==> src/rtl/hold_grab_arbiter_pkg.sv <==
// Shared types and constants for the hold grab arbiter: table geometry,
// coordinate widths, reset hold positions and the sequencer state encoding.
package hold_pkg;

  localparam int N_HOLDS       = 15;
  localparam int IDX_WIDTH     = 4;
  localparam int RADIUS_SQ_DEF = 150;

  localparam int X_W  = 12;  // hold / screen-origin x
  localparam int Y_W  = 13;  // hold / screen-origin y
  localparam int HX_W = 11;  // hand screen x
  localparam int HY_W = 10;  // hand screen y
  localparam int WX_W = 13;  // hand world x
  localparam int WY_W = 14;  // hand world y
  localparam int D_W  = 29;  // squared distance

  typedef struct packed {
    logic signed [X_W-1:0] x;
    logic signed [Y_W-1:0] y;
  } hold_pos_t;

  typedef hold_pos_t hold_tab_t [N_HOLDS];

  localparam hold_tab_t HOLD_DEFAULTS = '{
    '{x:  12'sd400, y:   13'sd50},
    '{x:  12'sd300, y:  13'sd100},
    '{x:  12'sd200, y:  13'sd300},
    '{x:  12'sd600, y:  13'sd200},
    '{x:  12'sd100, y: -13'sd100},
    '{x:  12'sd450, y: -13'sd550},
    '{x:  12'sd700, y:  13'sd400},
    '{x: -12'sd200, y:  13'sd150},
    '{x:  12'sd800, y: -13'sd300},
    '{x:   12'sd50, y:  13'sd600},
    '{x: 12'sd1000, y:    13'sd0},
    '{x: -12'sd500, y: -13'sd500},
    '{x: 12'sd1500, y:  13'sd900},
    '{x:  12'sd250, y: -13'sd1000},
    '{x:  12'sd900, y:  13'sd700}
  };

  typedef enum logic [2:0] {
    ST_IDLE  = 3'd0,
    ST_SCAN  = 3'd1,
    ST_DRAIN = 3'd2,
    ST_ARB   = 3'd3,
    ST_WR0   = 3'd4,
    ST_WR1   = 3'd5
  } hga_state_e;

  // Entries beyond the default table (larger NUM_HOLDS builds) reset to the origin.
  function automatic hold_pos_t hold_default(input int idx);
    if (idx >= 0 && idx < N_HOLDS) return HOLD_DEFAULTS[idx];
    return '0;
  endfunction

endpackage

==> src/rtl/hold_grab_arbiter_if.sv <==
// Frame-control, hand-tracking and renderer read-port bundle of the hold grab arbiter.
interface hold_grab_arbiter_if
  import hold_pkg::*;
#(
  parameter int IDX_W = IDX_WIDTH
);
  // No valid/ready pairs here: frame_tick is a one-cycle start strobe sampled only
  // while the sequencer is idle (hand/screen inputs are captured on that cycle),
  // and the read port is free-running: rd_idx in cycle N gives rd_x/rd_y in cycle N+1.
  logic                   frame_tick;
  logic                   edit_en;
  logic signed [X_W-1:0]  screenx;
  logic signed [Y_W-1:0]  screeny;
  logic [HX_W-1:0]        hand0_x;
  logic [HX_W-1:0]        hand1_x;
  logic [HY_W-1:0]        hand0_y;
  logic [HY_W-1:0]        hand1_y;
  logic                   grab0;
  logic                   grab1;
  logic [IDX_W-1:0]       rd_idx;
  logic signed [X_W-1:0]  rd_x;
  logic signed [Y_W-1:0]  rd_y;
  logic [1:0]             own_valid;
  logic [IDX_W-1:0]       own_idx0;
  logic [IDX_W-1:0]       own_idx1;
  logic                   busy;
  logic                   overrun;

  modport master (
    output frame_tick, edit_en, screenx, screeny,
    output hand0_x, hand1_x, hand0_y, hand1_y, grab0, grab1, rd_idx,
    input  rd_x, rd_y, own_valid, own_idx0, own_idx1, busy, overrun
  );

  modport slave (
    input  frame_tick, edit_en, screenx, screeny,
    input  hand0_x, hand1_x, hand0_y, hand1_y, grab0, grab1, rd_idx,
    output rd_x, rd_y, own_valid, own_idx0, own_idx1, busy, overrun
  );
endinterface

==> src/rtl/hold_grab_arbiter_dist_sq.sv <==
// Two-stage squared distance between a hand world position and one hold:
// stage 1 squares the axis deltas, stage 2 sums them. Index and valid ride along.
module hold_dist_sq
  import hold_pkg::*;
#(
  parameter int IDX_W = IDX_WIDTH
) (
  input  logic                   vclock,
  input  logic                   reset,
  input  logic                   i_valid,
  input  logic [IDX_W-1:0]       i_idx,
  input  logic signed [WX_W-1:0] i_wx,
  input  logic signed [WY_W-1:0] i_wy,
  input  hold_pos_t              i_pos,
  output logic                   o_valid,
  output logic [IDX_W-1:0]       o_idx,
  output logic [D_W-1:0]         o_d
);
  logic signed [WX_W-1:0] w_dx;
  logic signed [WY_W-1:0] w_dy;
  logic signed [D_W-1:0]  w_dx_e;
  logic signed [D_W-1:0]  w_dy_e;

  logic                   r_v1;
  logic [IDX_W-1:0]       r_idx1;
  logic [D_W-1:0]         r_sq_x;
  logic [D_W-1:0]         r_sq_y;
  logic                   r_v2;
  logic [IDX_W-1:0]       r_idx2;
  logic [D_W-1:0]         r_d;

  // Deltas wrap at the world-coordinate widths; squares are taken on sign-extended copies.
  assign w_dx   = i_wx - {i_pos.x[X_W-1], i_pos.x};
  assign w_dy   = i_wy - {i_pos.y[Y_W-1], i_pos.y};
  assign w_dx_e = D_W'(w_dx);
  assign w_dy_e = D_W'(w_dy);

  always_ff @(posedge vclock) begin
    if (reset) begin
      r_v1   <= 1'b0;
      r_idx1 <= '0;
      r_sq_x <= '0;
      r_sq_y <= '0;
      r_v2   <= 1'b0;
      r_idx2 <= '0;
      r_d    <= '0;
    end else begin
      r_v1   <= i_valid;
      r_idx1 <= i_idx;
      r_sq_x <= w_dx_e * w_dx_e;
      r_sq_y <= w_dy_e * w_dy_e;
      r_v2   <= r_v1;
      r_idx2 <= r_idx1;
      r_d    <= r_sq_x + r_sq_y;
    end
  end

  assign o_valid = r_v2;
  assign o_idx   = r_idx2;
  assign o_d     = r_d;
endmodule

==> src/rtl/hold_grab_arbiter.sv <==
// Frame-sequenced hold table owner: scans holds for the nearest grab hit per hand,
// arbitrates ownership and drags owned holds. Optional HOLD_GRAB_SNAP_EN snaps writes to 8 units.
module hold_grab_arbiter
  import hold_pkg::*;
#(
  parameter int          NUM_HOLDS = N_HOLDS,
  parameter int          IDX_W     = IDX_WIDTH,
  parameter int unsigned RADIUS_SQ = RADIUS_SQ_DEF
) (
  input  logic                vclock,
  input  logic                reset,
  hold_grab_arbiter_if.slave  bus,
  output hga_state_e          o_state
);
  hga_state_e             r_state;
  hga_state_e             w_next_state;
  logic [IDX_W-1:0]       r_scan_idx;
  logic                   r_drain_cnt;

  logic                   r_edit;
  logic [1:0]             r_grab;
  logic [1:0]             r_prev_grab;
  logic                   r_prio;
  logic signed [WX_W-1:0] r_wx [2];
  logic signed [WY_W-1:0] r_wy [2];
  logic signed [WX_W-1:0] w_wx [2];
  logic signed [WY_W-1:0] w_wy [2];

  logic [1:0]             r_best_hit;
  logic [D_W-1:0]         r_best_d   [2];
  logic [IDX_W-1:0]       r_best_idx [2];
  logic [1:0]             w_dv;
  logic [IDX_W-1:0]       w_didx [2];
  logic [D_W-1:0]         w_d    [2];

  logic [1:0]             r_own_valid;
  logic [IDX_W-1:0]       r_own_idx [2];
  logic [1:0]             w_keep;
  logic [1:0]             w_acq;
  logic [1:0]             w_new_valid;
  logic [IDX_W-1:0]       w_new_idx [2];
  logic                   w_prio_next;

  hold_pos_t              r_table [NUM_HOLDS];
  hold_pos_t              w_scan_pos;
  hold_pos_t              w_wr_pos;
  logic                   w_wr_h;
  hold_pos_t              r_rd;
  logic                   r_overrun;
  logic                   w_start;

  assign w_start = (r_state == ST_IDLE) && bus.frame_tick;

  assign w_wx[0] = {bus.screenx[X_W-1], bus.screenx} + {{(WX_W-HX_W){1'b0}}, bus.hand0_x};
  assign w_wx[1] = {bus.screenx[X_W-1], bus.screenx} + {{(WX_W-HX_W){1'b0}}, bus.hand1_x};
  assign w_wy[0] = {bus.screeny[Y_W-1], bus.screeny} + {{(WY_W-HY_W){1'b0}}, bus.hand0_y};
  assign w_wy[1] = {bus.screeny[Y_W-1], bus.screeny} + {{(WY_W-HY_W){1'b0}}, bus.hand1_y};

  always_ff @(posedge vclock) begin
    if (reset) r_state <= ST_IDLE;
    else       r_state <= w_next_state;
  end

  always_comb begin
    w_next_state = r_state;
    case (r_state)
      ST_IDLE:  if (bus.frame_tick) w_next_state = ST_SCAN;
      ST_SCAN:  if (r_scan_idx == IDX_W'(NUM_HOLDS - 1)) w_next_state = ST_DRAIN;
      ST_DRAIN: if (r_drain_cnt) w_next_state = ST_ARB;
      ST_ARB:   w_next_state = ST_WR0;
      ST_WR0:   w_next_state = ST_WR1;
      ST_WR1:   w_next_state = ST_IDLE;
      default:  w_next_state = ST_IDLE;
    endcase
  end

  always_ff @(posedge vclock) begin
    if (reset) begin
      r_scan_idx  <= '0;
      r_drain_cnt <= 1'b0;
    end else begin
      if (w_start) r_scan_idx <= '0;
      else if (r_state == ST_SCAN) r_scan_idx <= r_scan_idx + 1'b1;
      r_drain_cnt <= (r_state == ST_DRAIN) ? ~r_drain_cnt : 1'b0;
    end
  end

  // Everything after the tick works on this snapshot, never on live hand inputs.
  always_ff @(posedge vclock) begin
    if (reset) begin
      r_edit <= 1'b0;
      r_grab <= 2'b00;
      for (int h = 0; h < 2; h++) begin
        r_wx[h] <= '0;
        r_wy[h] <= '0;
      end
    end else if (w_start) begin
      r_edit <= bus.edit_en;
      r_grab <= {bus.grab1, bus.grab0};
      for (int h = 0; h < 2; h++) begin
        r_wx[h] <= w_wx[h];
        r_wy[h] <= w_wy[h];
      end
    end
  end

  assign w_scan_pos = r_table[r_scan_idx];

  for (genvar g = 0; g < 2; g++) begin : g_dist
    hold_dist_sq #(.IDX_W(IDX_W)) u_dist (
      .vclock  (vclock),
      .reset   (reset),
      .i_valid (r_state == ST_SCAN),
      .i_idx   (r_scan_idx),
      .i_wx    (r_wx[g]),
      .i_wy    (r_wy[g]),
      .i_pos   (w_scan_pos),
      .o_valid (w_dv[g]),
      .o_idx   (w_didx[g]),
      .o_d     (w_d[g])
    );
  end

  // Strict less-than on both tests keeps the lowest index among equal distances.
  always_ff @(posedge vclock) begin
    if (reset || w_start) begin
      r_best_hit <= 2'b00;
      for (int h = 0; h < 2; h++) begin
        r_best_d[h]   <= '0;
        r_best_idx[h] <= '0;
      end
    end else begin
      for (int h = 0; h < 2; h++) begin
        if (w_dv[h] && (w_d[h] < D_W'(RADIUS_SQ)) &&
            (!r_best_hit[h] || (w_d[h] < r_best_d[h]))) begin
          r_best_hit[h] <= 1'b1;
          r_best_d[h]   <= w_d[h];
          r_best_idx[h] <= w_didx[h];
        end
      end
    end
  end

  always_comb begin
    w_keep      = 2'b00;
    w_acq       = 2'b00;
    w_new_valid = 2'b00;
    w_prio_next = r_prio;
    for (int h = 0; h < 2; h++) begin
      w_new_idx[h] = r_own_idx[h];
      w_keep[h]    = r_edit && r_grab[h] && r_own_valid[h];
    end
    for (int h = 0; h < 2; h++) begin
      w_acq[h] = r_edit && r_grab[h] && !r_own_valid[h] && !r_prev_grab[h] &&
                 r_best_hit[h] && !(w_keep[1-h] && (r_own_idx[1-h] == r_best_idx[h]));
    end
    if ((w_acq == 2'b11) && (r_best_idx[0] == r_best_idx[1])) begin
      if (r_prio) w_acq[0] = 1'b0;
      else        w_acq[1] = 1'b0;
      w_prio_next = ~r_prio;
    end
    for (int h = 0; h < 2; h++) begin
      w_new_valid[h] = w_keep[h] | w_acq[h];
      if (w_acq[h]) w_new_idx[h] = r_best_idx[h];
    end
  end

  always_ff @(posedge vclock) begin
    if (reset) begin
      r_own_valid <= 2'b00;
      r_prev_grab <= 2'b00;
      r_prio      <= 1'b0;
      for (int h = 0; h < 2; h++) r_own_idx[h] <= '0;
    end else if (r_state == ST_ARB) begin
      r_own_valid <= w_new_valid;
      r_prev_grab <= r_grab;
      r_prio      <= w_prio_next;
      for (int h = 0; h < 2; h++) r_own_idx[h] <= w_new_idx[h];
    end
  end

  always_comb begin
    w_wr_h     = (r_state == ST_WR1);
    w_wr_pos.x = r_wx[w_wr_h][X_W-1:0];
    w_wr_pos.y = r_wy[w_wr_h][Y_W-1:0];
`ifdef HOLD_GRAB_SNAP_EN
    w_wr_pos.x[2:0] = 3'b000;
    w_wr_pos.y[2:0] = 3'b000;
`endif
  end

  always_ff @(posedge vclock) begin
    if (reset) begin
      for (int i = 0; i < NUM_HOLDS; i++) r_table[i] <= hold_default(i);
    end else begin
      if ((r_state == ST_WR0) && r_own_valid[0]) r_table[r_own_idx[0]] <= w_wr_pos;
      if ((r_state == ST_WR1) && r_own_valid[1]) r_table[r_own_idx[1]] <= w_wr_pos;
    end
  end

  always_ff @(posedge vclock) begin
    if (reset) begin
      r_rd      <= '0;
      r_overrun <= 1'b0;
    end else begin
      r_rd      <= (32'(bus.rd_idx) < NUM_HOLDS) ? r_table[bus.rd_idx] : '0;
      r_overrun <= bus.frame_tick && (r_state != ST_IDLE);
    end
  end

  assign bus.rd_x      = r_rd.x;
  assign bus.rd_y      = r_rd.y;
  assign bus.own_valid = r_own_valid;
  assign bus.own_idx0  = r_own_idx[0];
  assign bus.own_idx1  = r_own_idx[1];
  assign bus.busy      = (r_state != ST_IDLE);
  assign bus.overrun   = r_overrun;
  assign o_state       = r_state;
endmodule

==> src/flat_wrapper.sv <==
// flat-port wrapper written by rule: the top's interface ports become plain ports
module hold_grab_arbiter_flat import hold_pkg::*;
#(
  parameter int          NUM_HOLDS = N_HOLDS,
  parameter int          IDX_W     = IDX_WIDTH,
  parameter int unsigned RADIUS_SQ = RADIUS_SQ_DEF
)
  (vclock, reset, o_state, bus_frame_tick, bus_edit_en, bus_screenx, bus_screeny, bus_hand0_x, bus_hand1_x, bus_hand0_y, bus_hand1_y, bus_grab0, bus_grab1, bus_rd_idx, bus_rd_x, bus_rd_y, bus_own_valid, bus_own_idx0, bus_own_idx1, bus_busy, bus_overrun);
  hold_grab_arbiter_if #(.IDX_W(IDX_W)) bus_i ();
  input  logic vclock;
  input  logic reset;
  output hga_state_e o_state;
  input wire logic [$bits(bus_i.frame_tick)-1:0] bus_frame_tick;
  input wire logic [$bits(bus_i.edit_en)-1:0] bus_edit_en;
  input wire logic [$bits(bus_i.screenx)-1:0] bus_screenx;
  input wire logic [$bits(bus_i.screeny)-1:0] bus_screeny;
  input wire logic [$bits(bus_i.hand0_x)-1:0] bus_hand0_x;
  input wire logic [$bits(bus_i.hand1_x)-1:0] bus_hand1_x;
  input wire logic [$bits(bus_i.hand0_y)-1:0] bus_hand0_y;
  input wire logic [$bits(bus_i.hand1_y)-1:0] bus_hand1_y;
  input wire logic [$bits(bus_i.grab0)-1:0] bus_grab0;
  input wire logic [$bits(bus_i.grab1)-1:0] bus_grab1;
  input wire logic [$bits(bus_i.rd_idx)-1:0] bus_rd_idx;
  output wire logic [$bits(bus_i.rd_x)-1:0] bus_rd_x;
  output wire logic [$bits(bus_i.rd_y)-1:0] bus_rd_y;
  output wire logic [$bits(bus_i.own_valid)-1:0] bus_own_valid;
  output wire logic [$bits(bus_i.own_idx0)-1:0] bus_own_idx0;
  output wire logic [$bits(bus_i.own_idx1)-1:0] bus_own_idx1;
  output wire logic [$bits(bus_i.busy)-1:0] bus_busy;
  output wire logic [$bits(bus_i.overrun)-1:0] bus_overrun;
  assign bus_i.frame_tick = bus_frame_tick;
  assign bus_i.edit_en = bus_edit_en;
  assign bus_i.screenx = bus_screenx;
  assign bus_i.screeny = bus_screeny;
  assign bus_i.hand0_x = bus_hand0_x;
  assign bus_i.hand1_x = bus_hand1_x;
  assign bus_i.hand0_y = bus_hand0_y;
  assign bus_i.hand1_y = bus_hand1_y;
  assign bus_i.grab0 = bus_grab0;
  assign bus_i.grab1 = bus_grab1;
  assign bus_i.rd_idx = bus_rd_idx;
  assign bus_rd_x = bus_i.rd_x;
  assign bus_rd_y = bus_i.rd_y;
  assign bus_own_valid = bus_i.own_valid;
  assign bus_own_idx0 = bus_i.own_idx0;
  assign bus_own_idx1 = bus_i.own_idx1;
  assign bus_busy = bus_i.busy;
  assign bus_overrun = bus_i.overrun;
  hold_grab_arbiter #(.NUM_HOLDS(NUM_HOLDS), .IDX_W(IDX_W), .RADIUS_SQ(RADIUS_SQ)) u_core (.vclock(vclock), .reset(reset), .bus(bus_i), .o_state(o_state));
endmodule
==> config.mk <==
export PLATFORM = asap7
export DESIGN_NAME = hold_grab_arbiter_flat
export DESIGN_NICKNAME = d
export VERILOG_FILES = /design/src/rtl/hold_grab_arbiter_pkg.sv /design/src/rtl/hold_grab_arbiter_if.sv /design/src/rtl/hold_grab_arbiter_dist_sq.sv /design/src/rtl/hold_grab_arbiter.sv /design/src/flat_wrapper.sv
export SDC_FILE = /design/constraint.sdc
export NUM_CORES = 2
export LEC_CHECK = 0
export BUFFER_PORTS_ARGS = -buffer_cell BUFx2_ASAP7_75t_R
export CORE_ASPECT_RATIO = 1.5
export CORE_MARGIN = 1
export CORE_UTILIZATION = 67
export CORNER = TC
export DETAILED_ROUTE_END_ITERATION = 8
export PLACE_DENSITY = 0.86
export SLEW_MARGIN = 10
export SYNTH_ARGS = -nofsm -noshare
export SYNTH_HDL_FRONTEND = slang
export SYNTH_HIERARCHICAL = 1
export SYNTH_MINIMUM_KEEP_SIZE = 0
export SYNTH_SLANG_ARGS = --single-unit
==> constraint.sdc <==
# times in ps, capacitances in fF
create_clock -name vclock -period 2020 [get_ports vclock]
set_clock_uncertainty 15 [all_clocks]
set_input_delay 303 -clock vclock [delete_from_list [all_inputs] [get_ports vclock]]
set_output_delay 303 -clock vclock [all_outputs]
set_load 2 [all_outputs]
==> out/qor.json <==
{
  "total_number_of_vias": {"value": 71250},
  "setup_viol": {"value": 0},
  "run_status": {"value": "complete, no violations"},
  "synth_adder_area_share": {"value": 13.1, "unit": "%"},
  "m2_length": {"value": 6490, "unit": "um"},
  "clkLatencyLatePin": {"value": 97, "unit": "ps"},
  "firstDrtPassIters": {"value": 4},
  "tritoncts": {"value": "built"},
  "floorplan.initialDensity": {"value": 67.5, "unit": "%"},
  "synthesis_warnings": {"value": 35},
  "dieArea": {"value": 1650, "unit": "um^2"},
  "portBuffers": {"value": 116},
  "routabilityCongestion": {"value": 0.623},
  "combinational_family_with_the_most_area_after_synthesis": {"value": "simple AND/OR/NAND/NOR gates"},
  "gr-usage-all-layers": {"value": 16.7, "unit": "%"},
  "cts_hold_buffers": {"value": 0},
  "cp-start-kind": {"value": "flip-flop"},
  "die_y": {"value": 49.3, "unit": "um"},
  "synth_seq_cells": {"value": 758},
  "number_of_global_route_vias_before_repair": {"value": 66211},
  "max_buffers_root_to_sink": {"value": 3},
  "cp_slowest_cell": {"value": "DFFHQNx3"},
  "globalRouteOverflowTotal": {"value": 0},
  "post_cts_resized": {"value": 0},
  "root_buffer": {"value": "BUFx16f"},
  "final.period_utilization": {"value": 85.2, "unit": "%"},
  "syn_area": {"value": 999, "unit": "um^2"},
  "coreArea": {"value": 1480, "unit": "um^2"},
  "cp-end-kind": {"value": "flip-flop"},
  "viasPerCell": {"value": 8.31},
  "die_width": {"value": 33.5, "unit": "um"},
  "critical_path_peak_fanout": {"value": 50},
  "final_layout_size_suffix_gt1_share": {"value": 35.1, "unit": "%"},
  "setup_repair_after_global_routing_missed_its_margin": {"value": "false"},
  "grt_start_max_net_pins": {"value": 125},
  "yosys.area_share.simple": {"value": 22.0, "unit": "%"},
  "postSynthAreaPerCell": {"value": 0.119, "unit": "um^2"},
  "post-cts-setup-buffers": {"value": 0},
  "postSynth.asyncResetShare": {"value": 0, "unit": "%"},
  "drt_iter0_markers": {"value": 2165},
  "finalHoldViolCount": {"value": 0},
  "net_count_after_synthesis": {"value": 8958},
  "clkTransAtPathRegs": {"value": 23, "unit": "ps"},
  "route.antenna.remaining_nets": {"value": 0},
  "max-cap-violations": {"value": 0},
  "timing.critical_path.slowest_cell_delay": {"value": 138, "unit": "ps"},
  "ios": {"value": 117},
  "worstPathArrival": {"value": 1784, "unit": "ps"},
  "max_clock_freq": {"value": 581, "unit": "MHz"},
  "synth-xor-area-share": {"value": 12.3, "unit": "%"},
  "synth_compound_gate_area_share": {"value": 20.4, "unit": "%"},
  "timing.critical_path.mode_cell": {"value": "FAx1"},
  "cts_max_level": {"value": 2},
  "worstMarginPinSlew": {"value": 317, "unit": "ps"},
  "postRouteWirelength": {"value": 23500, "unit": "um"},
  "grt_first_pass_wirelength": {"value": 35300, "unit": "um"},
  "row_count": {"value": 174},
  "detail_route.drc_violations": {"value": 0},
  "wl_m4": {"value": 3310, "unit": "um"},
  "num-nets-final": {"value": 8656},
  "syn2layout_area_growth": {"value": 1.03, "unit": "%"},
  "clock_sink_count": {"value": 758},
  "routed_wire_length_per_instance": {"value": 2.74, "unit": "um"},
  "drv_slew": {"value": 0},
  "worst-setup-path-type": {"value": "reg2reg"},
  "cts-buffers-inserted": {"value": 40},
  "antenna_cells_inserted": {"value": 0},
  "netlist_instances": {"value": 8407},
  "netlist-cell-type-count": {"value": 55},
  "slew_headroom": {"value": 0.859, "unit": "%"},
  "worstHoldPathType": {"value": "reg2reg"},
  "proportion_of_synthesized_chip_area_in_sequential_cells": {"value": 22.1, "unit": "%"},
  "final.setup.tns": {"value": 0, "unit": "ps"},
  "ys.flop_type": {"value": "DFFHQNx1"},
  "maxUsedRoutingLayer": {"value": "M7"},
  "period_needed": {"value": 1722, "unit": "ps"},
  "timing.reg2reg.setup_slack": {"value": 298, "unit": "ps"},
  "hpwl_after_detailed_placement": {"value": 16900, "unit": "um"},
  "dr_wl_m3": {"value": 12700, "unit": "um"},
  "timing.critical_path.required": {"value": 2082, "unit": "ps"}
}
sequential cells by signal, summed over array words and instances (netlist names), 2 cells and up, named ones only:
name	count
u_core/r_table	400
u_core/g_dist.u_dist/o_d	58
u_core/r_best_d	58
u_core/g_dist.u_dist/r_sq_y	54
u_core/g_dist.u_dist/r_sq_x	50
u_core/r_wy	28
u_core/r_wx	26
u_core/bus.rd_y	13
u_core/bus.rd_x	12
u_core/g_dist.u_dist/o_idx	8
u_core/g_dist.u_dist/r_idx1	8
u_core/r_best_idx	8
u_core/r_own_idx	8
u_core/r_scan_idx	4
u_core/o_state	3
u_core/bus.own_valid	2
u_core/g_dist.u_dist/o_valid	2
u_core/g_dist.u_dist/r_v1	2
u_core/r_best_hit	2
u_core/r_grab	2
u_core/r_prev_grab	2
layer usage:
layer / track usage, % / vias to the layer above
M4: 4.13 / 591
M1: - / 25667
M7: 0.130 / -
M2: 33.7 / 39333
M6: 0.0188 / 8
M5: 4.58 / 20
M3: 38.2 / 5631
area by class of cell:
cell class / instances / area [um^2]
repair buffers: 162 / 13.3
inverters: 1377 / 60.5
flip-flops and latches: 758 / 221
clock inverters: 18 / 3.18
fillers: 7069 / 470
well taps: 436 / 12.7
multi-input cells: 5766 / 678
clock buffers: 54 / 20.6
worst paths after layout:
| check | depth (start not counted) | end | from |
|---|---|---|---|
| worst max-delay path | 38 | u_core/g_dist[0].u_dist/r_sq_x[23] | flip-flop |
| worst min-delay path | 1 | u_core/g_dist[1].u_dist/o_valid | u_core/g_dist[1].u_dist/r_v1 |
| worst min register to register | 1 | u_core/g_dist[1].u_dist/o_valid | u_core/g_dist[1].u_dist/r_v1 |
| worst max register to register | 38 | u_core/g_dist[0].u_dist/r_sq_x[23] | flip-flop |
critical path: cells and delay by family, from the launching register on:
family / cells / cell delay [ps]
compound gates: 16 / 524
xor+xnor: 6 / 243
fa+ha+maj: 5 / 261
buf+inv: 5 / 313
flops: 1 / 138
simple gates: 6 / 175
synthesized netlist by cell type (261+ instances only):
master	count	share of area, %
BUFx2	440	3.2
INVx1	1372	6.0
OA21x2	326	3.3
FAx1	474	9.7
OAI21x1	282	3.3
NOR2x1	314	2.8
XNOR2x2	512	8.2
OA211x2	448	5.2
MAJx2	261	3.4
DFFHQNx1	758	22
NAND2x1	535	4.7
AO21x1	426	3.7
OR3x1	552	4.8
AND2x2	563	4.9
cell usage in the layout, fill, tap and decap left out, types with 42 or more instances in the layout:
master,Yosys,final
AND2x2,563,563
AND3x1,188,188
AO21x1,426,426
AO22x1,63,63
AOI21x1,89,89
BUFx2,440,116
BUFx24,0,42
DFFHQNx1,758,755
FAx1,474,474
INVx1,1372,1365
MAJx2,261,261
NAND2x1,535,535
NOR2x1,314,314
OA211x2,448,448
OA21x2,326,326
OAI21x1,282,282
OR2x2,148,148
OR3x1,552,552
XNOR2x2,512,512
XOR2x2,252,252
stage by stage:
step                area, um^2  worst slack (ps)  util, %  std cells  hold slack, ps
floorplan                  999               612        -       8407            33.9
global placement           985               342     66.6       8498            34.1
detailed placement         985               326     66.6       8498            34.2
CTS                       1010               325     68.2       8570            28.8
global route              1010               249     68.2       8571            31.7
finish                    1010               298     68.2       8571            28.4
logic make-up (layout without fill, tap and decap cells):
group	count (synthesis)	count (layout)
buffers and inverters	1883	1611
flip-flops	758	758
AND/OR/NAND/NOR	2451	2451
AO/OA/AOI/OAI	1812	1812
XOR/XNOR	768	768
adder cells (fa/ha/maj)	735	735
Power is not shown: default switching activity piles up to over one toggle a cycle in this logic, so the estimate is an artifact.
